===== config.mk =====
export PLATFORM = ihp-sg13g2
export DESIGN_NAME = dynamic_adder_requester
export DESIGN_NICKNAME = d
export VERILOG_FILES = /design/src/rtl/dynamic_adder_pkg.sv /design/src/rtl/dynamic_adder_requester_sync_bit.sv /design/src/rtl/dynamic_adder_requester.sv
export SDC_FILE = /design/constraint.sdc
export NUM_CORES = 1
export LEC_CHECK = 0
export BUFFER_PORTS_ARGS = -buffer_cell sg13g2_buf_2
export CORE_UTILIZATION = 35
export DETAILED_ROUTE_END_ITERATION = 6
export GPL_ROUTABILITY_DRIVEN = 0
export GPL_TIMING_DRIVEN = 0
export PLACE_DENSITY_LB_ADDON = 0.15
export SLEW_MARGIN = 20
export SYNTH_ARGS = -nofsm -noshare
export SYNTH_HDL_FRONTEND = slang
export SYNTH_SLANG_ARGS = --single-unit

===== constraint.sdc =====
create_clock -name clk -period 2.29 [get_ports clk]
set_clock_uncertainty 0.05 [all_clocks]
set_input_delay 0.3435 -clock clk [delete_from_list [all_inputs] [get_ports clk]]
set_output_delay 0.3435 -clock clk [all_outputs]
set_load 0.01 [all_outputs]

===== src/rtl/dynamic_adder_pkg.sv =====
// Shared types and default parameter values for the dynamic adder requester.
package dynamic_adder_pkg;

  localparam int DEF_WIDTH       = 32;
  localparam int DEF_TIMEOUT     = 16;
  localparam int DEF_MIN_WAIT    = 3;
  localparam int DEF_SYNC_STAGES = 2;

  typedef enum logic [1:0] {
    IDLE   = 2'd0,
    LAUNCH = 2'd1,
    WAIT   = 2'd2,
    HOLD   = 2'd3
  } state_e;

endpackage


===== src/rtl/dynamic_adder_requester_sync_bit.sv =====
// Multi-flop synchronizer for a single asynchronous level signal.
module sync_bit #(
  parameter int STAGES = 2
) (
  input  logic clk,
  input  logic rst_n,
  input  logic d,
  output logic q
);

  logic [STAGES-1:0] sync_q;
  logic [STAGES-1:0] sync_d;

  always_comb begin
    sync_d    = sync_q << 1;
    sync_d[0] = d;
  end

  // NOTE: reset lives inside the clocked branch, so it is synchronous and
  // only takes effect on a rising clk edge.
  always_ff @(posedge clk) begin
    if (!rst_n) sync_q <= '0;
    else        sync_q <= sync_d;
  end

  assign q = sync_q[STAGES-1];

endmodule


===== src/rtl/dynamic_adder_requester.sv =====
// Initiator side of the dynamic adder handshake: launches one addition at a
// time, waits for the adder's R (or a timeout) and presents the result.
module dynamic_adder_requester
  import dynamic_adder_pkg::*;
#(
  parameter  int WIDTH       = DEF_WIDTH,
  parameter  int TIMEOUT     = DEF_TIMEOUT,
  parameter  int MIN_WAIT    = DEF_MIN_WAIT,
  parameter  int SYNC_STAGES = DEF_SYNC_STAGES,
  localparam int CW          = $clog2(TIMEOUT + 1)
) (
  input  logic             clk,
  input  logic             rst_n,
  input  logic             op_valid,
  output logic             op_ready,
  input  logic [WIDTH-1:0] op_a,
  input  logic [WIDTH-1:0] op_b,
  input  logic             op_cin,
  output logic [WIDTH-1:0] add_A,
  output logic [WIDTH-1:0] add_B,
  output logic             add_Cin,
  output logic             add_F,
  output logic             add_request,
  input  logic             add_R,
  input  logic [WIDTH-1:0] add_sum,
  input  logic             add_Cout,
  output logic             res_valid,
  input  logic             res_ready,
  output logic [WIDTH-1:0] res_sum,
  output logic             res_cout,
  output logic             res_timeout,
  output logic [CW-1:0]    res_cycles
);

  state_e           state_q, state_d;
  logic [CW-1:0]    wait_cnt_q, wait_cnt_d;
  logic [WIDTH-1:0] a_q, a_d, b_q, b_d;
  logic             cin_q, cin_d;
  logic [WIDTH-1:0] sum_q, sum_d;
  logic             cout_q, cout_d;
  logic             timeout_q, timeout_d;
  logic [CW-1:0]    cycles_q, cycles_d;
  logic             r_sync;

  sync_bit #(.STAGES(SYNC_STAGES)) u_sync_r (
    .clk   (clk),
    .rst_n (rst_n),
    .d     (add_R),
    .q     (r_sync)
  );

  // NOTE: every *_d takes its hold value first so no path through the case
  // leaves a signal unassigned, which would infer a latch.
  always_comb begin
    state_d    = state_q;
    wait_cnt_d = wait_cnt_q;
    a_d        = a_q;
    b_d        = b_q;
    cin_d      = cin_q;
    sum_d      = sum_q;
    cout_d     = cout_q;
    timeout_d  = timeout_q;
    cycles_d   = cycles_q;

    case (state_q)
      IDLE: begin
        if (op_valid) begin
          a_d     = op_a;
          b_d     = op_b;
          cin_d   = op_cin;
          state_d = LAUNCH;
        end
      end
      LAUNCH: begin
        wait_cnt_d = '0;
        state_d    = WAIT;
      end
      WAIT: begin
        // R before MIN_WAIT may still be the previous operation's completion.
        if (r_sync && (wait_cnt_q >= CW'(MIN_WAIT))) begin
          sum_d     = add_sum;
          cout_d    = add_Cout;
          cycles_d  = wait_cnt_q;
          timeout_d = 1'b0;
          state_d   = HOLD;
        end else if (wait_cnt_q == CW'(TIMEOUT - 1)) begin
          sum_d     = add_sum;
          cout_d    = add_Cout;
          cycles_d  = CW'(TIMEOUT);
          timeout_d = 1'b1;
          state_d   = HOLD;
        end else begin
          wait_cnt_d = wait_cnt_q + CW'(1);
        end
      end
      HOLD: begin
        if (res_ready) state_d = IDLE;
      end
      default: state_d = IDLE;
    endcase
  end

  // NOTE: sequential state uses non-blocking assignments so all flops update
  // together from values sampled before the edge.
  always_ff @(posedge clk) begin
    if (!rst_n) begin
      state_q    <= IDLE;
      wait_cnt_q <= '0;
      a_q        <= '0;
      b_q        <= '0;
      cin_q      <= 1'b0;
      sum_q      <= '0;
      cout_q     <= 1'b0;
      timeout_q  <= 1'b0;
      cycles_q   <= '0;
    end else begin
      state_q    <= state_d;
      wait_cnt_q <= wait_cnt_d;
      a_q        <= a_d;
      b_q        <= b_d;
      cin_q      <= cin_d;
      sum_q      <= sum_d;
      cout_q     <= cout_d;
      timeout_q  <= timeout_d;
      cycles_q   <= cycles_d;
    end
  end

  assign op_ready    = (state_q == IDLE);
  assign add_F       = (state_q == LAUNCH);
  assign add_request = (state_q == LAUNCH) || (state_q == WAIT);
  assign res_valid   = (state_q == HOLD);
  assign add_A       = a_q;
  assign add_B       = b_q;
  assign add_Cin     = cin_q;
  assign res_sum     = sum_q;
  assign res_cout    = cout_q;
  assign res_timeout = timeout_q;
  assign res_cycles  = cycles_q;

endmodule


# == Word-level counts from Yosys, hierarchy flattened ==
# Index checks and enable logic that the tools add are counted.
# op_classes
addsub,1
magnitude_cmp,1
n_eq_ne,9
muxes,16
n_reduce_logical,9
# op_table
op,n
32-bit two-way mux,2
5-bit two-way mux,4
5-bit one-hot mux with 2 select lines,1
2-bit two-way mux,4
2-bit one-hot mux with 4 select lines,1
"2-bit != test, second input constant",3
3-bit AND reduction,2
"5-bit by 1-bit adder with 5-bit output, second input constant",1
"5-bit by 4-bit equality test with 1-bit output, second input constant",1
"5-bit by 2-bit greater-or-equal comparator with 1-bit output, second input constant",1
"2-bit equality test, second input constant",2
1-bit two-way mux,4
2-bit AND reduction,2
2-bit nonzero test,2
"3-bit != test, second input constant",1
"2-bit by 1-bit equality test with 1-bit output, second input constant",1
2-bit logical NOT,1
"2-bit by 1-bit != test with 1-bit output, second input constant",1
1-bit logical AND,1
1-bit logical OR,1
# totals
reg_bits,113
output_inout_bits,108

# == Depth between registers and ports, before layout ==
# Gate-level depths: netlist (run 1).
# logic_depth
ltp_word,4
ltp_mapped,8

# == By module ==
# Synthesis (run 1) repeated with hierarchy kept, for this count alone.
# unflattened
cells_unflattened,528
area_unflattened_um2,9543.7
# modules_own_cells
mod,instances,cells_each,area_each_um2,seq_area_each_um2
dynamic_adder_requester,1,523,9420.3,5437.8
sync_bit,1,5,123.4,98.0

# == Least setup slack after synthesis (run 1) ==
# OpenSTA, ideal clock, no wires.
# synth_timing
path_kind,flip-flop to flip-flop
from,register wait_cnt_q[3]
to,"register sum_q[10], in the netlist res_sum[10]"
t_arrival_ns,0.974
required_ns,2.118
path_slack_ns,1.144
stages_incl_launch_ff,8
synth_period_minus_slack_ns,1.146
path_cell_list,dfrbpq_1 buf_16 nand3b_1 a21o_2 a21oi_2 buf_8 buf_16 mux2_1
# synth_between
elab_chain_cells,4
elab_cells_between_ends,6
# synth_lines
item,line,source
"start, declared",dynamic_adder_requester.sv:36,"logic [CW-1:0] wait_cnt_q, wait_cnt_d;"
"start signal, assigned",dynamic_adder_requester.sv:118,wait_cnt_q <= wait_cnt_d;
5-bit by 2-bit greater-or-equal comparator with 1-bit output,dynamic_adder_requester.sv:80,if (r_sync && (wait_cnt_q >= CW'(MIN_WAIT))) begin
1-bit logical AND,dynamic_adder_requester.sv:80,
2-bit nonzero test (no line),n/a,
2-bit AND reduction (no line),n/a,
"end signal, assigned",dynamic_adder_requester.sv:122,sum_q <= sum_d;
"end, declared",dynamic_adder_requester.sv:39,"logic [WIDTH-1:0] sum_q, sum_d;"
# Parallel ways exist; a longest one is shown, timed or not.
# A chain may end at the register's enable or synchronous reset.

# == Final worst setup path (run 1) ==
# layout_timing
from,register wait_cnt_q[3]
to,"register sum_q[7], in the netlist res_sum[7]"
# Same word-level chain as after synthesis.

==> impl_metrics.yaml, run 1 <==
status:
  outcome: "finished, violations left"
  violations: "fanout limit"
final_layout:
  fillers: 1589
  stdcell_area_um2: 14400
  multiInputGateArea_um2: 3520
  synthToLayoutAreaGrowth_pct: 46.9
  nets: 1046
  drive_above_1_share_pct: 31.3
  seq_area_um2: 5540
  n_antenna_cell: 0
clock_tree:
  numCtsBuffers: 49
  cts_resized: 0
  root_buffer: "buf_8"
  clk_latency_ns: 0.36
  cts_buffer_depth: 3
  cts_hold_buf: 0
  clock-sinks: 113
  cts_setup_buffers: 0
  clk_pin_slew_ns: 0.02
  tritoncts: "done"
  h-tree-depth: 5
grt:
  grt_overflow: 0
  grt_pass1_vias: 5179
  antenna_found_initial: 0
  grt_max_degree: 17
  grt_usage_pct: 7.86
  grt_pass1_wl_um: 36600
drt:
  viasPerCell: 5.06
  drtIter0Drc: 219
  dr_total_vias: 4837
  ant_nets: 0
  drcViolationCount: 0
  wl_um: 24100
  firstDrtPassIters: 4
  wire_per_inst_um: 25.2
placed_design:
  dp_hpwl_um: 19500
  post_dp_cell_area_um2: 12800
  place_ws_ns: 0.218
  io_buffers: 208
critical_path:
  critical_path_class: "reg2reg"
  critPathMaxFanout: 8
  critPathLaunchType: "register"
  arrival_ns: 2.24
  endpoint_kind: "register"
  critical_path_required_ns: 2.48
timing:
  finalSetupTns_ns: 0
  hold_violations: 0
  period_share_pct: 89.4
  min_period_ns: 2.05
  fmax_mhz: 488
  fin_ws_ns: 0.242
  rsz0062_at_grt: "no"
  max-slew-margin-rel_pct: 85.0
  setup_viol: 0
  drv_fanout: 1
  tightestPinTransition_ns: 0.375
  slew_violations: 0
floorplanning:
  initial_core_util_pct: 36.2
  die_x_um: 203
  io_pins: 211
  die_h_um: 203
  die_area_um2: 41000
  num_tap_cells: 0
  rows: 43
  core_um2: 27200
run:
  maxCapViolCount: 0
yosys:
  synth.distinct_cells: 32
  avgSynthCellArea_um2: 18.6
  yosys_most_used_dff: "dfrbpq_1"
  netlist_instances: 528
  yosysWarningCount: 1
  ys_seq_area_share_pct: 56.4
  ys_ff_latch: 113
  netlist_area_um2: 9820
pwr:
  p_leak_uw: 0.891
  ir_worst_vdd_uv: 6020
  p_per_area_nw_per_um2: 422
worst_hold_path:
  hold_class: "in2reg"
-- Yosys cell counts (3+ instances only) --
| cell type | n | area share, % |
|---|---|---|
| dfrbpq_1 | 113 | 56 |
| a21oi_1 | 72 | 6.6 |
| and2_1 | 71 | 6.6 |
| nand2_1 | 71 | 5.2 |
| nand3_1 | 68 | 6.3 |
| mux2_1 | 28 | 5.2 |
| buf_1 | 18 | 1.3 |
| buf_2 | 14 | 1.3 |
| buf_8 | 8 | 1.9 |
| inv_1 | 8 | 0.44 |
| o21ai_1 | 8 | 0.74 |
| mux2_2 | 7 | 1.4 |
| buf_16 | 5 | 2.3 |
| nor2_1 | 5 | 0.37 |
| a221oi_1 | 4 | 0.59 |
| and3_1 | 3 | 0.39 |
| nand2b_1 | 3 | 0.28 |
| nor3_1 | 3 | 0.28 |
-- through the flow --
stage	power, uW	util [%]	instances	hold slack [ns]
after CTS	6130	53.1	956	0.0628
after global placement	3180	46.1	848	0.201
after global routing	6280	53.1	956	0.0509
after detailed placement	3210	47.3	892	0.204
after floorplan	3010	-	640	0.199
final	6080	53.1	956	0.0715
-- worst max-delay path: stages, from the launching register on --
cell and delay, ns:
dfrbpq_1 0.21, buf_16 0.09, buf_1 0.15, nand3b_1 0.14
a21o_2 0.19, a21oi_2 0.09, buf_8 0.09, buf_1 0.31
buf_16 0.17, buf_1 0.22, mux2_1 0.22
-- final cells by class --
type | count | share of cell area (%)
repair buffers | 252 | 15.3
inverters | 8 | 0.302
clock inverters | 15 | 0.566
tie cells | 113 | 5.68
flip-flops and latches | 113 | 38.4
plain buffers | 48 | 4.97
clock buffers | 49 | 10.4
multi-input cells | 358 | 24.4
-- worst paths after layout --
check / from / to / slack (ns) / cells after the start
worst min register to register: u_sync_r.sync_q[0]$_SDFF_PN0_ / u_sync_r.sync_q[1]$_SDFF_PN0_ / 0.21 / 1
worst max register to register: wait_cnt_q[3]$_SDFFE_PN0P_ / res_sum[7]$_SDFFE_PN0P_ / 0.24 / 10
worst max-delay path: wait_cnt_q[3]$_SDFFE_PN0P_ / res_sum[7]$_SDFFE_PN0P_ / 0.24 / 10
worst min-delay path: res_ready / state_q[1]$_SDFFE_PN0P_ / 0.07 / 2
-- report_power, final --
part           total (uW)  switching (uW)  internal [uW]
clock network        2890             806           2090
logic                 393             220            173
registers            2800            24.6           2770
-- cell families (layout without fill, tap and decap cells) --
| group | Yosys count | after routing | synth area share [%] |
|---|---|---|---|
| DFF | 113 | 113 | 56.4 |
| AOI/OAI and AO/OA | 88 | 88 | 8.51 |
| and+or+nand+nor | 235 | 235 | 20.7 |
| muxes | 35 | 35 | 6.59 |
| other | 1 | 113 | 0.0739 |
| buffers and inverters | 56 | 372 | 7.74 |
-- routing by layer --
metal,track usage (%),wire length (um),vias up
Metal1,-,-,2608
Metal2,19.6,13100,2168
Metal3,12.5,10700,61
Metal4,0.0108,250,0
Metal5,0,0,-
-- registers in the layout, indices dropped and copies added, names as in the netlist --
signal,flops
add_Cin,1
res_sum,32
res_cout,1
res_timeout,1
u_sync_r.sync_q,2
wait_cnt_q,5
state_q,2
res_cycles,5
add_B,32
add_A,32
-- cells in the final DEF (no fill, tap or decap), types with 4 or more instances in the layout --
| master | count |
|---|---|
| a21oi_1 | 72 |
| a221oi_1 | 4 |
| and2_1 | 71 |
| buf_1 | 62 |
| buf_16 | 21 |
| buf_2 | 222 |
| buf_8 | 41 |
| dfrbpq_1 | 113 |
| inv_1 | 23 |
| mux2_1 | 28 |
| mux2_2 | 7 |
| nand2_1 | 71 |
| nand3_1 | 68 |
| nor2_1 | 5 |
| o21ai_1 | 8 |
| tiehi | 113 |
No activity file was read; power rests on OpenSTA's default activity.
==> run 2: changes to the inputs <==
--- a/config.mk
+++ b/config.mk
@@ -14,4 +14,5 @@
 export SLEW_MARGIN = 20
 export SYNTH_ARGS = -nofsm -noshare
 export SYNTH_HDL_FRONTEND = slang
+export SYNTH_HIERARCHICAL = 1
 export SYNTH_SLANG_ARGS = --single-unit
==> impl_metrics.yaml, run 2 <==
clock_tree:
  numCtsBuffers: 49
  clock-sinks: 113
  h-tree-depth: 5
  clk_pin_slew_ns: 0.02
  cts_resized: 0
  cts_buffer_depth: 3
  clk_latency_ns: 0.36
  tritoncts: "done"
  cts_hold_buf: 0
  cts_setup_buffers: 0
  root_buffer: "buf_8"
yosys:
  synth_commonest_cells: "113 x dfrbpq_1, 74 x and2_1, 73 x a21oi_1, 70 x nand2_1, 65 x nand3_1"
  synth.most_common_cell: "dfrbpq_1"
  ys_seq_area_share_pct: 58.0
  yosysTopAreaCell: "dfrbpq_1"
  synth_top_area_share_pct: 58.0
  ys_ff_latch: 113
  yosysWarningCount: 4
  netlist_area_um2: 9540
  synth.distinct_cells: 28
  synth.area.top_cells: "dfrbpq_1 58%, and2_1 7.0%, a21oi_1 6.9%, mux2_1 6.7%, nand3_1 6.2%"
  yosys_most_used_dff: "dfrbpq_1"
  netlist_instances: 528
  avgSynthCellArea_um2: 18.1
floorplanning:
  io_pins: 211
  rows: 43
  initial_core_util_pct: 35.7
  die_area_um2: 40100
  die_x_um: 200
  die_h_um: 200
  core_um2: 26800
  num_tap_cells: 0
critical_path:
  cpMaxStageDelayCell: "dfrbpq_1"
  cpLargestDelayFamily: "buffers and inverters"
  critPathMaxFanout: 8
  path_buf_inv: 6
  arrival_ns: 1.45
  worst_path_largest_cell_delay_ns: 0.18
  critPathLaunchType: "register"
  critical_path_required_ns: 1.90
  path_common_cell: "buf_1"
  endpoint_kind: "output port"
  worstPathCellList: "buf_8, buf_1, nor2_1, buf_1, buf_1, buf_1, buf_2"
  critical_path_class: "reg2out"
final_layout:
  layout_commonest_cell: "buf_2"
  nets: 1045
  synthToLayoutAreaGrowth_pct: 48.2
  final_cell_mix: "222 x buf_2, 113 x dfrbpq_1, 113 x tiehi"
  fillers: 1555
  stdcell_count: 955
  stdcell_area_um2: 14100
  n_antenna_cell: 0
  drive_above_1_share_pct: 29.4
timing:
  period_share_pct: 80.7
  rsz0062_at_grt: "no"
  fmax_mhz: 541
  slew_violations: 0
  hold_violations: 0
  min_period_ns: 1.85
  hold_ws_ns: 0.0721
  drv_fanout: 1
  max-slew-margin-rel_pct: 88.8
  setup_viol: 0
  tightestPinTransition_ns: 0.281
  finalSetupTns_ns: 0
drt:
  viasPerCell: 5.00
  drcViolationCount: 0
  dr_total_vias: 4771
  ant_nets: 0
  wire_per_inst_um: 25.5
  metal3WireLength_um: 11300
  drtIter0Drc: 194
  wl_um: 24300
  wl_metal2_um: 12700
  firstDrtPassIters: 4
  dr_wl_metal4_um: 325
pwr:
  ir_worst_vdd_uv: 9030
  p_per_area_nw_per_um2: 429
  p_leak_uw: 0.878
  total_power_uw: 6070
grt:
  grt_usage_pct: 8.16
  grt_overflow: 0
  grt_pass1_vias: 5224
  antenna_found_initial: 0
  grt_max_degree: 17
  grt_pass1_wl_um: 36600
placed_design:
  dp.cells: 891
  io_buffers: 209
  post_dp_cell_area_um2: 12600
  dp_hpwl_um: 19600
status:
  violations: "fanout limit"
  outcome: "finished, violations left"
run:
  maxCapViolCount: 0
worst_hold_path:
  hold_class: "in2reg"
==> run 2: cell count changes in the layout (fill, tap and decap cells not counted), sizes merged, moves of 2 or more <==
cell and change:
and2 +3, and3 +3, nand2 -3, nand3 -3, nor2b +2, nor4 -2
o21ai -3
==> run 2: worst reg2reg max path: stages, from the launching register on <==
cell,delay (ns)
dfrbpq_1,0.18
buf_8,0.08
buf_1,0.15
nor2b_2,0.08
and3_2,0.12
a21oi_2,0.12
buf_8,0.11
buf_1,0.24
buf_8,0.15
buf_1,0.19
mux2_1,0.21
==> run 2: metrics by stage <==
stage               worst slack (ns)  utilization [%]
global route                   0.283             52.9
global placement               0.766             45.8
detailed placement             0.490             46.9
finish                         0.443             52.9
floorplan                       1.21                -
CTS                            0.410             52.9
==> run 2: kinds of logic (layout without fill, tap and decap cells) <==
group / Yosys count / in the layout / synth area share, %
flip-flops: 113 / 113 / 58.0
AND/OR/NAND/NOR: 236 / 236 / 21.4
AO/OA/AOI/OAI: 86 / 86 / 8.55
buffers and inverters: 56 / 372 / 5.19
multiplexers: 35 / 35 / 6.65
other: 2 / 113 / 0.152
==> run 2: layout make-up <==
type                       instances  area, um^2  area share (%)
buffer                            48         452            3.19
clock buffer                      49        1500            10.6
clock inverter                    15        81.6           0.577
inverter                           8        43.5           0.308
multi-input combinational        357        3500            24.7
sequential                       113        5540            39.1
tie                              113         820            5.80
timing repair buffer             252        2210            15.6
==> run 2: power breakdown <==
part / switching, uW / internal (uW) / total [uW]
Clock: 800 / 2080 / 2890
Combinational: 219 / 164 / 383
Sequential: 25.9 / 2770 / 2800
Total: 1040 / 5020 / 6070
==> run 2: final timing paths <==
kind                            startpoint                       endpoint  slack [ns]  depth (start not counted)
max                state_q[0]$_SDFFE_PN0P_                       op_ready        0.44                          7
min                              res_ready        state_q[1]$_SDFFE_PN0P_        0.07                          2
max reg2reg        state_q[0]$_SDFFE_PN0P_       res_sum[29]$_SDFFE_PN0P_        0.50                         10
min reg2reg  u_sync_r/sync_q[0]$_SDFF_PN0_  u_sync_r/sync_q[1]$_SDFF_PN0_        0.21                          1
==> run 2: routing by layer <==
layer | track usage, % | share of wire, % | vias to the layer above
Metal2 | 19.6 | 52 | 2104
Metal5 | 0 | 0.029 | -
Metal1 | - | - | 2606
Metal4 | 0.0664 | 1.3 | 4
Metal3 | 13.5 | 46 | 57
==> run 3: changes to the inputs <==
--- a/config.mk
+++ b/config.mk
@@ -5,6 +5,7 @@
 export SDC_FILE = /design/constraint.sdc
 export NUM_CORES = 1
 export LEC_CHECK = 0
+export ABC_AREA = 1
 export BUFFER_PORTS_ARGS = -buffer_cell sg13g2_buf_2
 export CORE_UTILIZATION = 35
 export DETAILED_ROUTE_END_ITERATION = 6
==> constraint.sdc (replaced) <==
create_clock -name clk -period 1.7 [get_ports clk]
set_clock_uncertainty 0.05 [all_clocks]
set_input_delay 0.255 -clock clk [delete_from_list [all_inputs] [get_ports clk]]
set_output_delay 0.255 -clock clk [all_outputs]
set_load 0.01 [all_outputs]
==> impl_metrics.yaml, run 3 <==
critical_path:
  worst_path_largest_cell_delay_ns: 0.35
  startpoint: "rst_n"
  reg2regPathDepth: 11
  critical_path_required_ns: 1.89
  r2r-end: "res_cycles[2]$_SDFFE_PN0P_"
  path_common_cell: "buf_1"
  endpoint_kind: "register"
  critPathLaunchType: "input pin"
  cpMaxStageDelayCell: "dlygate4sd3_1"
  path_buf_inv: 7
  cpLargestDelayFamily: "buffers and inverters"
  critPathMaxFanout: 8
  r2r_start: "wait_cnt_q[0]$_SDFFE_PN0P_"
  arrival_ns: 1.69
  worstPathCellList: "dlygate4sd3_1, buf_2, buf_2, buf_1, buf_1, buf_1, buf_1, o21ai_1, a21oi_1"
  critical_path_class: "in2reg"
  reg2reg_slack_ns: 0.21
yosys:
  synth_top_area_share_pct: 62.6
  synth_commonest_cells: "113 x dfrbpq_1, 81 x inv_1, 77 x a21oi_1, 73 x nor2_1, 65 x o21ai_1"
  netlist_instances: 524
  yosys_most_used_dff: "dfrbpq_1"
  avgSynthCellArea_um2: 16.9
  yosysTopAreaCell: "dfrbpq_1"
  ys_seq_area_share_pct: 62.6
  yosysWarningCount: 4
  synth.distinct_cells: 21
  netlist_area_um2: 8850
  ys_ff_latch: 113
  synth.area.top_cells: "dfrbpq_1 63%, a21oi_1 7.9%, o21ai_1 6.7%, nor2_1 6.0%, inv_1 5.0%"
  synth.most_common_cell: "dfrbpq_1"
timing:
  period_share_pct: 88.2
  hold_violations: 0
  drv_fanout: 1
  max-slew-margin-rel_pct: 91.3
  slew_violations: 0
  finalSetupTns_ns: 0
  setup_viol: 0
  min_period_ns: 1.50
  fmax_mhz: 667
  tightestPinTransition_ns: 0.218
  rsz0062_at_grt: "no"
floorplanning:
  die_area_um2: 37600
  io_pins: 211
  initial_core_util_pct: 36.0
  die_x_um: 194
  die_h_um: 194
  core_um2: 24500
  num_tap_cells: 0
  rows: 41
worst_hold_path:
  holdPathEnd: "res_sum[15]$_SDFFE_PN0P_"
  hp-start: "add_sum[15]"
  hold_class: "in2reg"
  min_path_cells: 3
final_layout:
  drive_above_1_share_pct: 29.2
  n_antenna_cell: 0
  synthToLayoutAreaGrowth_pct: 51.8
  final_cell_mix: "213 x buf_2, 113 x dfrbpq_1, 113 x tiehi"
  layout_commonest_cell: "buf_2"
  nets: 1034
  stdcell_count: 944
clock_tree:
  cts_buffer_depth: 3
  numCtsBuffers: 49
  tritoncts: "done"
  h-tree-depth: 5
  clock-sinks: 113
  clk_pin_slew_ns: 0.02
  clk_latency_ns: 0.36
  root_buffer: "buf_8"
grt:
  grt_pass1_vias: 4915
  grt_overflow: 0
  grt_usage_pct: 7.83
  antenna_found_initial: 0
  grt_pass1_wl_um: 33100
  grt_max_degree: 17
status:
  outcome: "finished, violations left"
  violations: "fanout limit"
placed_design:
  io_buffers: 210
  dp_hpwl_um: 17600
  dp.cells: 877
drt:
  top_layer_used: "Metal4"
  wl_metal2_um: 11500
  firstDrtPassIters: 4
  ant_nets: 0
  dr_total_vias: 4528
  dr_wl_metal4_um: 334
  drcViolationCount: 0
  metal3WireLength_um: 10100
  wl_um: 22000
  drtIter0Drc: 138
  wire_per_inst_um: 23.3
  viasPerCell: 4.80
pwr:
  p_leak_uw: 0.781
  p_per_area_nw_per_um2: 625
  ir_worst_vdd_uv: 7950
run:
  maxCapViolCount: 0
## run 3: cell types whose count changed after synthesis, moves of 5 or more
cell,before,now
and2_1,74,0
and3_1,5,0
buf_2,13,1
inv_1,8,81
mux2_1,35,0
nand2_1,70,19
nand3_1,65,9
nor2_1,6,73
nor3_1,4,38
o21ai_1,5,65
## run 3: logic make-up after synthesis
logic type	Yosys count	synth area share (%)
AO/OA/AOI/OAI	143	14.7
flip-flops	113	62.6
AND/OR/NAND/NOR	150	13.6
buffers and inverters	116	8.92
other	2	0.164
## run 3: tightest hold or removal path, cell delays in order
cell and delay (ns):
buf_2 0.06, nor2_1 0.06, nor3_1 0.04
## run 3: how the worst max path moves through the flow
stage,end,cells after the start
finish,add_B[21]$_SDFFE_PN0P_,9
CTS,add_B[16]$_SDFFE_PN0P_,9
global placement,add_B[17]$_SDFFE_PN0P_,6
global route,add_B[16]$_SDFFE_PN0P_,9
floorplan,res_cycles[2]$_SDFFE_PN0P_,9
detailed placement,add_B[16]$_SDFFE_PN0P_,8
## run 3: layout make-up
cell class,count,area (um^2)
fill,1412,11100
sequential,113,5540
multi-input combinational,293,2510
timing repair buffer,245,2190
clock buffer,49,1500
tie,113,820
inverter,83,459
buffer,33,332
clock inverter,15,81.6
## run 3: metal layers
layer	vias to the layer above	GRT usage, %
Metal5	-	0
Metal4	0	0
Metal3	45	12.9
Metal2	1984	19.0
Metal1	2499	-
## run 3: timing repair
action | 4_1_cts | 5_1_grt
gates resized for setup | 0 | 2
setup buffers | 0 | 0
endpoints found under the hold margin | 2 | 0
hold buffers | 3 | 0
setup endpoints to repair | 0 | 12
## run 3: where the power goes
part           internal (uW)  total (uW)  switching (uW)
Clock                   2810        3900            1090
Combinational            250         593             343
Sequential              3830        3890            59.7
Total                   6890        8390            1500
## run 3: stage by stage
| stage | power [uW] | hold slack, ns | utilization, % | setup slack [ns] | instance area (um^2) |
|---|---|---|---|---|---|
| floorplan | 4180 | 0.191 | - | 0.657 | 9650 |
| global placement | 4470 | 0.198 | 47.1 | 0.260 | 11600 |
| detailed placement | 4510 | 0.198 | 48.0 | 0.0543 | 11800 |
| CTS | 8450 | 0.00608 | 54.7 | 0.0616 | 13400 |
| global route | 8690 | 0.00280 | 54.7 | 0.0417 | 13400 |
| finish | 8390 | 0.0295 | 54.7 | 0.201 | 13400 |
